**src/rtl/cell_expand_pkg.sv**
```systemverilog
// Shared definitions for the cell expander: pixel width, default cell
// length and the replay counter width.
package cell_expand_pkg;

  localparam int unsigned PIX_W    = 24;
  localparam int unsigned CELL_LEN = 23;
  localparam int unsigned CNT_W    = 8;

  typedef logic [PIX_W-1:0] pix_t;

endpackage

```
**src/rtl/cell_fifo.sv**
```systemverilog
// Cell-value FIFO: DEPTH x PIX_W entries, negedge clocked, async active-low
// reset. head is the entry at the read pointer; there is no bypass from
// the write port, so a pushed value is only visible after its write edge.
module cell_fifo
  import cell_expand_pkg::*;
#(
  parameter int unsigned DEPTH = 4,
  parameter int unsigned AW    = 2
) (
  input  logic             clkn,
  input  logic             resetn,
  input  logic             push,
  input  logic [PIX_W-1:0] din,
  input  logic             pop,
  output logic [PIX_W-1:0] head,
  output logic             full,
  output logic             empty
);

  pix_t          mem [DEPTH];
  logic [AW-1:0] wr_ptr;
  logic [AW-1:0] rd_ptr;
  logic [AW:0]   occ;
  logic          do_push;
  logic          do_pop;

  assign full    = (occ == (AW+1)'(DEPTH));
  assign empty   = (occ == '0);
  assign do_pop  = pop & ~empty;
  assign do_push = push & (~full | do_pop);
  assign head    = mem[rd_ptr];

  // Storage, pointers (wrap modulo DEPTH) and occupancy.
  always_ff @(negedge clkn or negedge resetn) begin
    if (!resetn) begin
      for (int unsigned i = 0; i < DEPTH; i++) mem[i] <= '0;
      wr_ptr <= '0;
      rd_ptr <= '0;
      occ    <= '0;
    end else begin
      if (do_push) begin
        mem[wr_ptr] <= din;
        wr_ptr      <= wr_ptr + 1'b1;
      end
      if (do_pop) rd_ptr <= rd_ptr + 1'b1;
      case ({do_push, do_pop})
        2'b10:   occ <= occ + 1'b1;
        2'b01:   occ <= occ - 1'b1;
        default: occ <= occ;
      endcase
    end
  end

endmodule

```
**src/rtl/cell_expand.sv**
```systemverilog
// Cell expander: replays each reduced cell value LENGTH+1 times, once per
// pixel strobe, with sticky overflow/underflow flags.
module cell_expand
  import cell_expand_pkg::*;
#(
  parameter int unsigned LENGTH = CELL_LEN,
  parameter int unsigned DEPTH  = 4,
  parameter int unsigned AW     = 2
) (
  input  logic             clkn,
  input  logic             resetn,
  input  logic             valid_min_RGB,
  input  logic [PIX_W-1:0] min_RGB,
  input  logic             valid_pix,
  input  logic             clr_err,
  output logic             valid_pix_RGB,
  output logic [PIX_W-1:0] pix_RGB,
  output logic             fifo_full,
  output logic             overflow,
  output logic             underflow
);

  logic [CNT_W-1:0] count;
  logic             last_pix;
  logic             pop;
  logic             push;
  logic             ovf_set;
  logic             udf_set;
  logic             empty;
  pix_t             head;

  assign last_pix = (count == CNT_W'(LENGTH));
  assign pop      = valid_pix & ~empty & last_pix;
  // A push into a full FIFO is still accepted when the last pixel of the
  // head cell frees a slot on the same edge.
  assign push     = valid_min_RGB & (~fifo_full | pop);
  assign ovf_set  = valid_min_RGB & fifo_full & ~pop;
  assign udf_set  = valid_pix & empty;

  cell_fifo #(
    .DEPTH (DEPTH),
    .AW    (AW)
  ) u_fifo (
    .clkn   (clkn),
    .resetn (resetn),
    .push   (push),
    .din    (min_RGB),
    .pop    (pop),
    .head   (head),
    .full   (fifo_full),
    .empty  (empty)
  );

  // Replay counter and registered pixel output.
  always_ff @(negedge clkn or negedge resetn) begin
    if (!resetn) begin
      count         <= '0;
      pix_RGB       <= '0;
      valid_pix_RGB <= 1'b0;
    end else if (valid_pix && !empty) begin
      pix_RGB       <= head;
      valid_pix_RGB <= 1'b1;
      count         <= last_pix ? '0 : count + 1'b1;
    end else begin
      pix_RGB       <= '0;
      valid_pix_RGB <= 1'b0;
    end
  end

  // Sticky error flags; a new error outranks a same-cycle clear.
  always_ff @(negedge clkn or negedge resetn) begin
    if (!resetn) begin
      overflow  <= 1'b0;
      underflow <= 1'b0;
    end else begin
      overflow  <= (overflow  & ~clr_err) | ovf_set;
      underflow <= (underflow & ~clr_err) | udf_set;
    end
  end

endmodule

```
**config.mk**
```make
export PLATFORM = ihp-sg13g2
export DESIGN_NAME = cell_expand
export DESIGN_NICKNAME = d
export VERILOG_FILES = /design/src/rtl/cell_expand_pkg.sv /design/src/rtl/cell_fifo.sv /design/src/rtl/cell_expand.sv
export SDC_FILE = /design/constraint.sdc
export NUM_CORES = 1
export LEC_CHECK = 0
export ABC_AREA = 1
export BUFFER_PORTS_ARGS = -buffer_cell sg13g2_buf_4
export CAP_MARGIN = 20
export CORE_MARGIN = 18
export CORE_UTILIZATION = 36
export DETAILED_ROUTE_END_ITERATION = 16
export SYNTH_ARGS = -nofsm -noshare
export SYNTH_HDL_FRONTEND = slang
export SYNTH_HIERARCHICAL = 1
export SYNTH_SLANG_ARGS = --single-unit
```
**constraint.sdc**
```tcl
create_clock -name clkn -period 2.1 [get_ports clkn]
set_input_delay 0.105 -clock clkn [delete_from_list [all_inputs] [get_ports clkn]]
set_output_delay 0.105 -clock clkn [all_outputs]
set_load 0.05 [all_outputs]
```
==> flow_summary.yaml, run 1 <==
worst_setup_path:
  startpoint: "valid_pix"
  reg2reg_to: "u_fifo/mem[44]"
  crit_required_ns: 1.30
  rr_worst_depth: 13
  reg2reg_slack_ns: 0.48
  critPathKind: "primary input to flip-flop"
  r2r-start: "u_fifo/occ[0]"
  arrival_ns: 1.26
  cp_max_fo: 8
  endpoint_kind: "flip-flop"
  crit_path_end: "u_fifo/mem[44]"
  start_kind: "primary input"
finish:
  final_cells: 946
  drive_gt1_share_pct: 17.86
  layout.nets: 967
  layout_commonest_cell: "inv_1"
  nFillCells: 1830
  fin_util_pct: 47.98
  area_delta_synth_final_pct: 29.49
  diodes: 0
  final_cell_mix: "187 x inv_1, 156 x nand2_1, 135 x dfrbpq_1, 98 x o21ai_1, 75 x buf_4"
die:
  start_util_pct: 37.06
  boundaryPins: 57
  nWellTaps: 0
  die_h_um: 214.3
  row_count: 46
  die_area_um2: 45920
  core-area_um2: 30880
  die_w_um: 214.3
status:
  violations: "fanout limit"
  status: "finished with violations"
power_and_ir_drop:
  p_per_area_nw_per_um2: 770.6
  p_leak_nw: 1103
  total_power_w: 0.01142
  vdd_drop_max_uv: 30790
drt:
  drt-total-wl_mm: 21.77
  dr_total_vias: 5205
  wl_per_cell_um: 23.01
  drt-pass1-iter-count: 4
  drtAntennaViolNets: 0
  drt_iter0_drc: 244
  vias_per_cell: 5.502
  drc_errors: 0
hold_path:
  hp-class: "flip-flop to flip-flop"
  min_from: "count[7]"
logic_synthesis:
  ys_seq_area_share_pct: 59.08
  ys_ff_latch: 138
  yosysWarnings: 4
  ys_types: 30
  syn_nets: 657
  muxShareOfSynthArea_pct: 0
  synth_area_um2: 11440
  synth_xor_area_share_pct: 1.142
  syn_avg_cell_area_um2: 18.22
  synth_comb_area_leader: "simple AND/OR/NAND/NOR gates"
  syn_inst: 628
  synth_compound_area_share_pct: 14.22
  synth_simple_gate_area_share_pct: 15.17
timing:
  finalSetupViolCount: 0
  fanout_violations: 1
  slew_violations: 0
  relSlewSlack_pct: 90.79
  fin_worst_skew_ns: 0.01335
  fin_setup_tns_ns: 0
  max_slew.worst_pin.slew_ns: 0.2310
  holdWs_ns: 0.2785
  rsz0062_at_grt: "true"
  hold_viol: 0
clocking:
  cts-root-buf: "buf_8"
  clock_latency_ns: 0.40
  cts_tree: "built"
  numCtsBuffers: 49
  ctsHoldBuffers: 0
  clock_sinks: 138
  htreeDepth: 5
  clockBufferDepth: 3
  clk_pin_slew_worst_paths_ns: 0.02
global_routing:
  grt_pass1_vias: 5367
  grt.total_usage_pct: 6.492
  grt_pass1_wl_mm: 34.29
  grt-ovfl-total: 0
  grt_max_degree: 17
  antenna_found_initial: 0
placement:
  numPortBuffers: 56
  gp_congestion: 0.4670
  dp_cells: 747
  hpwl_mm: 14.91
flow_run:
  cap_violations: 0
-- worst max-delay path, cell delays in order --
cell and delay, ns:
buf_8 0.05, nor2b_2 0.15, buf_1 0.11, nand3_1 0.13
a21oi_2 0.12, nand2_2 0.10, inv_4 0.04, nand3_1 0.11
buf_4 0.14, buf_8 0.09, o21ai_1 0.09
-- cells in the mapped netlist (all sizes together) --
library cell	n	area [um^2]
dfrbpq	138	6760
nand3	15	136.1
inv	45	257.6
xnor2	7	101.6
nor2	6	47.17
or2	1	9.072
a21oi	52	477.2
nor4	1	21.77
nand2b	4	36.29
a22oi	24	260.4
and2	1	9.072
nand2	159	1161
buf	43	930.8
nor3	3	41.73
o21ai	98	889.1
xor2	2	29.03
nand4	2	21.77
nor2b	26	239.5
and3	1	12.70
-- layout make-up --
type / count / area [um^2] / share of cell area (%)
multi-input combinational: 402 / 3511 / 23.69
timing repair buffer: 166 / 1972 / 13.31
clock buffer: 49 / 1504 / 10.15
sequential: 138 / 6766 / 45.66
inverter: 43 / 259.5 / 1.751
clock inverter: 148 / 805.6 / 5.437
-- report_power, final --
group,switching [W],internal (W)
sequential,0.000388,0.00508
clock,0.00134,0.00248
combinational,0.00115,0.000979
-- worst min path at each step --
| stage | depth (start not counted) | endpoint |
|---|---|---|
| final | 1 | count[7] |
| after global routing | 2 | u_fifo/mem[15] |
| after CTS | 1 | count[7] |
| after detailed placement | 1 | count[7] |
| after global placement | 1 | count[7] |
| after floorplan | 1 | count[7] |
-- kinds of logic (layout without fill, tap and decap cells) --
logic type      Yosys count  in the layout
simple gates            219            219
xor+xnor                  9              9
buf+inv                  88            406
flops                   138            138
compound gates          174            174
-- what timing repair did --
action | CTS | global route
pin swaps | 1 | 1
gates cloned | 0 | 0
setup buffers | 0 | 4
setup endpoints to repair | 1 | 63
resized for setup | 3 | 9
-- stage by stage --
stage / setup slack (ns) / area (um^2)
after floorplan: -0.2547 / 11450
after global placement: -0.3107 / 12430
after detailed placement: -0.3657 / 12430
after CTS: 0.005223 / 14750
after global routing: -0.02492 / 14820
final: 0.03784 / 14820
-- layer usage --
layer | GRT usage, % | routed length [um] | part of all wire (%)
Metal5 | 0 | 0 | 0
Metal4 | 0 | 446 | 2.0
Metal2 | 15.85 | 11630 | 53
Metal3 | 10.64 | 9695 | 45
-- registers in the layout (all words and copies together), names as in the netlist, 2 cells and up --
signal / cells
count: 8
u_fifo/occ: 3
u_fifo/rd_ptr: 2
u_fifo/mem: 96
u_fifo/wr_ptr: 2
pix_RGB: 24
(Power assumes the default switching activity.)
==> run 2, diff against run 1 <==
--- a/config.mk
+++ b/config.mk
@@ -7,7 +7,7 @@
 export LEC_CHECK = 0
 export ABC_AREA = 1
 export BUFFER_PORTS_ARGS = -buffer_cell sg13g2_buf_4
-export CAP_MARGIN = 20
+export CAP_MARGIN = 15
 export CORE_MARGIN = 18
 export CORE_UTILIZATION = 36
 export DETAILED_ROUTE_END_ITERATION = 16
==> constraint.sdc (replaced) <==
create_clock -name clkn -period 1.74 [get_ports clkn]
set_input_delay 0.087 -clock clkn [delete_from_list [all_inputs] [get_ports clkn]]
set_output_delay 0.087 -clock clkn [all_outputs]
set_load 0.05 [all_outputs]
==> flow_summary.yaml, run 2 (same netlist as run 1, synthesis figures left out) <==
finish:
  drive_gt1_share_pct: 20.80
  layout.nets: 1002
  largest_reg_flops: 96
  final_cells: 981
  top_regs: "u_fifo/mem (96), pix_RGB (24), count (8)"
  area_delta_synth_final_pct: 38.72
  final_cell_mix: "187 x inv_1, 136 x dfrbpq_1, 135 x nand2_1, 98 x o21ai_1, 84 x buf_1"
  largest-register: "u_fifo/mem"
  layout_commonest_cell: "inv_1"
  fin_util_pct: 51.40
  diodes: 0
status:
  violations: "fanout limit, setup timing"
  status: "finished with violations"
timing:
  slew_violations: 0
  hold_viol: 0
  relSlewSlack_pct: 90.98
  finalSetupViolCount: 103
  fin_ws_ns: -0.2711
  max_slew.worst_pin.slew_ns: 0.2262
  rsz0062_at_grt: "true"
  fanout_violations: 1
  fin_worst_skew_ns: 0.01138
  holdWs_ns: 0.2754
clocking:
  cts_tree: "built"
  cts-root-buf: "buf_8"
  clock_sinks: 138
  clockBufferDepth: 3
  numCtsBuffers: 49
  ctsHoldBuffers: 0
  clock_latency_ns: 0.39
  clk_pin_slew_worst_paths_ns: 0.02
  htreeDepth: 5
global_routing:
  antenna_found_initial: 0
  grt-ovfl-total: 0
  grt_max_degree: 17
  grt_pass1_wl_mm: 35.05
  grt.total_usage_pct: 6.582
  grt_pass1_vias: 5441
drt:
  drt-total-wl_mm: 22.42
  drtAntennaViolNets: 0
  dr_wl_metal3_mm: 9.383
  route.metal4.wl_um: 698
  wl_per_cell_um: 22.85
  drc_errors: 0
  drt_iter0_drc: 325
  highest_layer: "Metal5"
  drt-pass1-iter-count: 5
  dr_total_vias: 5392
  vias_per_cell: 5.496
  drt-metal2-wl_mm: 12.33
hold_path:
  hp-class: "flip-flop to flip-flop"
  min_from: "count[7]"
die:
  die_w_um: 214.3
  nWellTaps: 0
  start_util_pct: 37.06
  row_count: 46
  boundaryPins: 57
  die_h_um: 214.3
  die_area_um2: 45920
  core-area_um2: 30880
power_and_ir_drop:
  p_per_area_nw_per_um2: 906.9
  vdd_drop_max_uv: 34010
  p_leak_nw: 1064
placement:
  place_ws_ns: -0.4940
  hpwl_mm: 14.87
  numPortBuffers: 56
  gp_congestion: 0.4656
  dp_cells: 751
worst_setup_path:
  r2r-start: "u_fifo/occ[1]"
  arrival_ns: 1.38
  start_kind: "primary input"
  cp_max_fo: 8
  endpoint_kind: "flip-flop"
  critPathKind: "primary input to flip-flop"
  startpoint: "valid_pix"
  crit_required_ns: 1.11
flow_run:
  cap_violations: 0
-- run 2: changes by cell type in the layout (fill, tap and decap cells not counted) --
cell      previous run  this run
inv_2                1         2
buf_1               64        84
buf_4               75        63
dfrbpq_1           135       136
nand2_1            156       135
buf_2               15        13
inv_4                2         1
buf_8               45        58
buf_16              16        32
nand2_2              3        24
dfrbpq_2             3         2
-- run 2: final timing paths --
| kind | endpoint | slack (ns) | depth (start not counted) |
|---|---|---|---|
| setup / recovery | u_fifo/mem[12] | -0.27 | 14 |
| hold / removal | count[7] | 0.28 | 1 |
| setup reg to reg | u_fifo/mem[12] | -0.07 | 16 |
| hold reg to reg | count[7] | 0.28 | 1 |
| max in group asynchronous | u_fifo/mem[34] | 0.46 | 4 |
| min in group asynchronous | u_fifo/mem[68] | 0.82 | 1 |
-- run 2: power breakdown --
part           total (W)  switching (W)  internal (W)
Clock            0.00459        0.00160       0.00299
Combinational    0.00319        0.00153       0.00166
Sequential       0.00662       0.000481       0.00613
Total             0.0144        0.00362        0.0108
-- run 2: area by class of cell --
cell class	count	area, um^2
Fill cell	1756	15010
Clock inverter	148	805.6
Clock buffer	49	1504
Inverter	43	255.8
Timing Repair Buffer	201	2957
Sequential cell	138	6764
Multi-Input combinational cell	402	3587
-- run 2: critical path, stage by stage --
cell,delay [ns]
buf_16,0.05
nor2b_2,0.15
inv_8,0.04
nor4_2,0.13
buf_1,0.11
and2_1,0.10
inv_1,0.03
nand3_1,0.06
nand2_2,0.08
inv_4,0.04
nand3_1,0.16
buf_8,0.15
buf_8,0.09
o21ai_1,0.11
-- run 2: what timing repair did --
item / 4_1_cts / 5_1_grt
pin swaps: 7 / 10
endpoints found under the setup margin: 93 / 104
setup buffers: 33 / 12
gates resized for setup: 34 / 48
-- run 2: per-layer routing --
metal	vias up	track usage, %
Metal3	117	10.14
Metal1	2898	-
Metal4	2	0.04820
Metal2	2375	16.84
Metal5	-	0
-- run 2: stage by stage --
stage | total power (W) | instance area, um^2 | TNS (ns)
finish | 0.01440 | 15870 | -19.17
global placement | 0.009398 | 12540 | -48.01
global route | 0.01512 | 15870 | -25.57
detailed placement | 0.009463 | 12550 | -49.36
CTS | 0.01399 | 15340 | -4.602
floorplan | 0.008845 | 11460 | -38.69
==> run 3, diff against run 2 <==
--- a/config.mk
+++ b/config.mk
@@ -5,12 +5,12 @@
 export SDC_FILE = /design/constraint.sdc
 export NUM_CORES = 1
 export LEC_CHECK = 0
-export ABC_AREA = 1
 export BUFFER_PORTS_ARGS = -buffer_cell sg13g2_buf_4
-export CAP_MARGIN = 15
+export CAP_MARGIN = 20
 export CORE_MARGIN = 18
 export CORE_UTILIZATION = 36
 export DETAILED_ROUTE_END_ITERATION = 16
+export SKIP_LAST_GASP = 1
 export SYNTH_ARGS = -nofsm -noshare
 export SYNTH_HDL_FRONTEND = slang
 export SYNTH_HIERARCHICAL = 1
==> flow_summary.yaml, run 3 <==
placement:
  gp_congestion: 0.4861
  place_ws_ns: -0.5641
  numPortBuffers: 56
  hpwl_mm: 13.06
die:
  die_area_um2: 43760
  boundaryPins: 57
  row_count: 45
  core-area_um2: 29390
  die_h_um: 209.2
  start_util_pct: 36.73
  nWellTaps: 0
  die_w_um: 209.2
worst_setup_path:
  startpoint: "valid_pix"
  start_kind: "primary input"
  cp_max_fo: 6
  arrival_ns: 1.28
  crit_required_ns: 1.13
  endpoint_kind: "flip-flop"
  critPathKind: "primary input to flip-flop"
  r2r-start: "count[5]"
logic_synthesis:
  synth_area_um2: 10800
  synth_top_area_cell: "dfrbpq_1"
  synth_xor_area_share_pct: 1.344
  yosysMostFrequentCell: "dfrbpq_1"
  ys_types: 30
  synth_comb_area_leader: "multiplexers"
  ys_ff_latch: 138
  syn_nets: 407
  muxShareOfSynthArea_pct: 24.85
  synth_top_area_share_pct: 62.61
  synth_simple_gate_area_share_pct: 5.898
  syn_avg_cell_area_um2: 28.56
  synth_compound_area_share_pct: 1.293
  yosysWarnings: 4
  syn_inst: 378
  ys_top_cells_by_count: "138 x dfrbpq_1, 92 x mux2_1, 27 x and2_1"
  synth_top_cells_by_area: "dfrbpq_1 63%, mux2_1 15%, mux4_1 8.5%, buf_8 2.4%, and2_1 2.3%"
  ys_seq_area_share_pct: 62.61
  yosys_most_used_dff: "dfrbpq_1"
finish:
  final_cell_mix: "152 x inv_1, 136 x dfrbpq_1, 92 x mux2_1, 54 x buf_4, 49 x buf_8"
  largest-register: "u_fifo/mem"
  layout.nets: 714
  top_regs: "u_fifo/mem (96), pix_RGB (24), count (8)"
  largest_reg_flops: 96
  diodes: 0
  fin_util_pct: 50.59
  layout_commonest_cell: "inv_1"
  drive_gt1_share_pct: 23.81
  area_delta_synth_final_pct: 37.71
status:
  violations: "fanout limit, setup timing"
  status: "finished with violations"
power_and_ir_drop:
  power.net_switching_w: 0.003507
  p_leak_nw: 1043
  switching_share_pct: 23.34
  clockPowerShare_pct: 30.5
  p_per_area_nw_per_um2: 1011
  p_seq_share_pct: 46.1
  total_power_w: 0.01503
  vdd_drop_max_uv: 7513
  pwr-share-comb_pct: 23.3
  power.internal_w: 0.01152
timing:
  slew_violations: 0
  relSlewSlack_pct: 88.29
  holdWs_ns: 0.2815
  fanout_violations: 1
  fin_ws_ns: -0.1427
  max_slew.worst_pin.slew_ns: 0.2937
  rsz0062_at_grt: "true"
  finalSetupViolCount: 99
  fin_worst_skew_ns: 0.01125
  hold_viol: 0
drt:
  drc_errors: 0
  drt-total-wl_mm: 19.83
  dr_total_vias: 3880
  drt-metal2-wl_mm: 11.68
  drt_iter0_drc: 175
  dr_wl_metal3_mm: 7.971
  drt-pass1-iter-count: 4
  drtAntennaViolNets: 0
  route.metal4.wl_um: 177
  vias_per_cell: 5.599
  wl_per_cell_um: 28.61
hold_path:
  min_from: "count[7]"
  hp-class: "flip-flop to flip-flop"
clocking:
  cts_tree: "built"
  clock_latency_ns: 0.39
  clk_pin_slew_worst_paths_ns: 0.02
  numCtsBuffers: 49
  clockBufferDepth: 3
  htreeDepth: 5
  clock_sinks: 138
  ctsHoldBuffers: 0
  cts-root-buf: "buf_8"
global_routing:
  grt-ovfl-total: 0
  antenna_found_initial: 0
  grt_max_degree: 17
  grt_pass1_wl_mm: 31.67
  grt_pass1_vias: 4202
  grt.total_usage_pct: 6.312
flow_run:
  cap_violations: 0
[run 3: cell types whose count changed in the layout (fill, tap and decap cells not counted), sizes merged, moves of 3 or more]
cell	before	now
nand3b	0	3
nand2	159	5
nand3	15	2
o21ai	98	10
buf	250	191
mux4	0	24
a22oi	24	2
inv	191	154
and2	1	27
nand2b	4	7
nor2b	26	2
a21oi	52	3
mux2	0	97
[run 3: final timing paths]
path,depth (start not counted),endpoint,slack (ns)
setup / recovery,10,u_fifo/mem[68],-0.14
hold / removal,1,count[7],0.28
setup reg to reg,9,u_fifo/mem[68],0.09
hold reg to reg,1,count[7],0.28
max in group asynchronous,3,u_fifo/wr_ptr[0],0.55
min in group asynchronous,2,u_fifo/mem[54],0.92
[run 3: final cells by class]
class | count | area, um^2
Clock inverter | 148 | 805.6
Timing Repair Buffer | 142 | 2132
Inverter | 6 | 43.55
Fill cell | 1577 | 14520
Sequential cell | 138 | 6764
Clock buffer | 49 | 1504
Multi-Input combinational cell | 210 | 3620
[run 3: cell families (layout without fill, tap and decap cells)]
group                  after synthesis  after routing
flip-flops                         138            138
XOR/XNOR                            10             10
AO/OA/AOI/OAI                       15             15
buffers and inverters               30            345
multiplexers                       121            121
AND/OR/NAND/NOR                     64             64
[run 3: power groups by stage]
| stage | registers [W] | clock network (W) | logic, W |
|---|---|---|---|
| floorplan | 0.00715 | 0.000343 | 0.00207 |
| global placement | 0.00691 | 0.000343 | 0.00327 |
| detailed placement | 0.00696 | 0.000343 | 0.00332 |
| CTS | 0.00695 | 0.00461 | 0.00349 |
| global route | 0.00705 | 0.00494 | 0.00375 |
| finish | 0.00693 | 0.00458 | 0.00351 |
[run 3: metrics by stage]
step	cells	area, um^2	TNS, ns
5_1_grt	693	14870	-16.62
3_3_place_gp	480	12190	-56.06
3_5_place_dp	480	12190	-56.56
2_1_floorplan	378	10850	-60.63
4_1_cts	688	14750	-7.589
6_report	693	14870	-10.60
[run 3: metal layers]
metal	part of all wire (%)	global-route usage (%)	up-vias
Metal5	0	0	-
Metal4	0.89	0	0
Metal3	40	9.151	37
Metal2	59	17.01	1716
Metal1	-	-	2127
[run 3: repair_timing]
action | 4_1_cts | 5_1_grt
pin swaps | 6 | 3
endpoints found under the setup margin | 100 | 109
setup buffers | 13 | 7
cloned | 0 | 0
gates resized for setup | 19 | 17
[run 3: critical path: stages]
cell	delay, ns
buf_16	0.05
nor2b_2	0.10
nand4_1	0.12
o21ai_1	0.15
and2_2	0.17
nand2_2	0.09
nor3_2	0.14
buf_8	0.13
buf_16	0.08
mux2_2	0.17
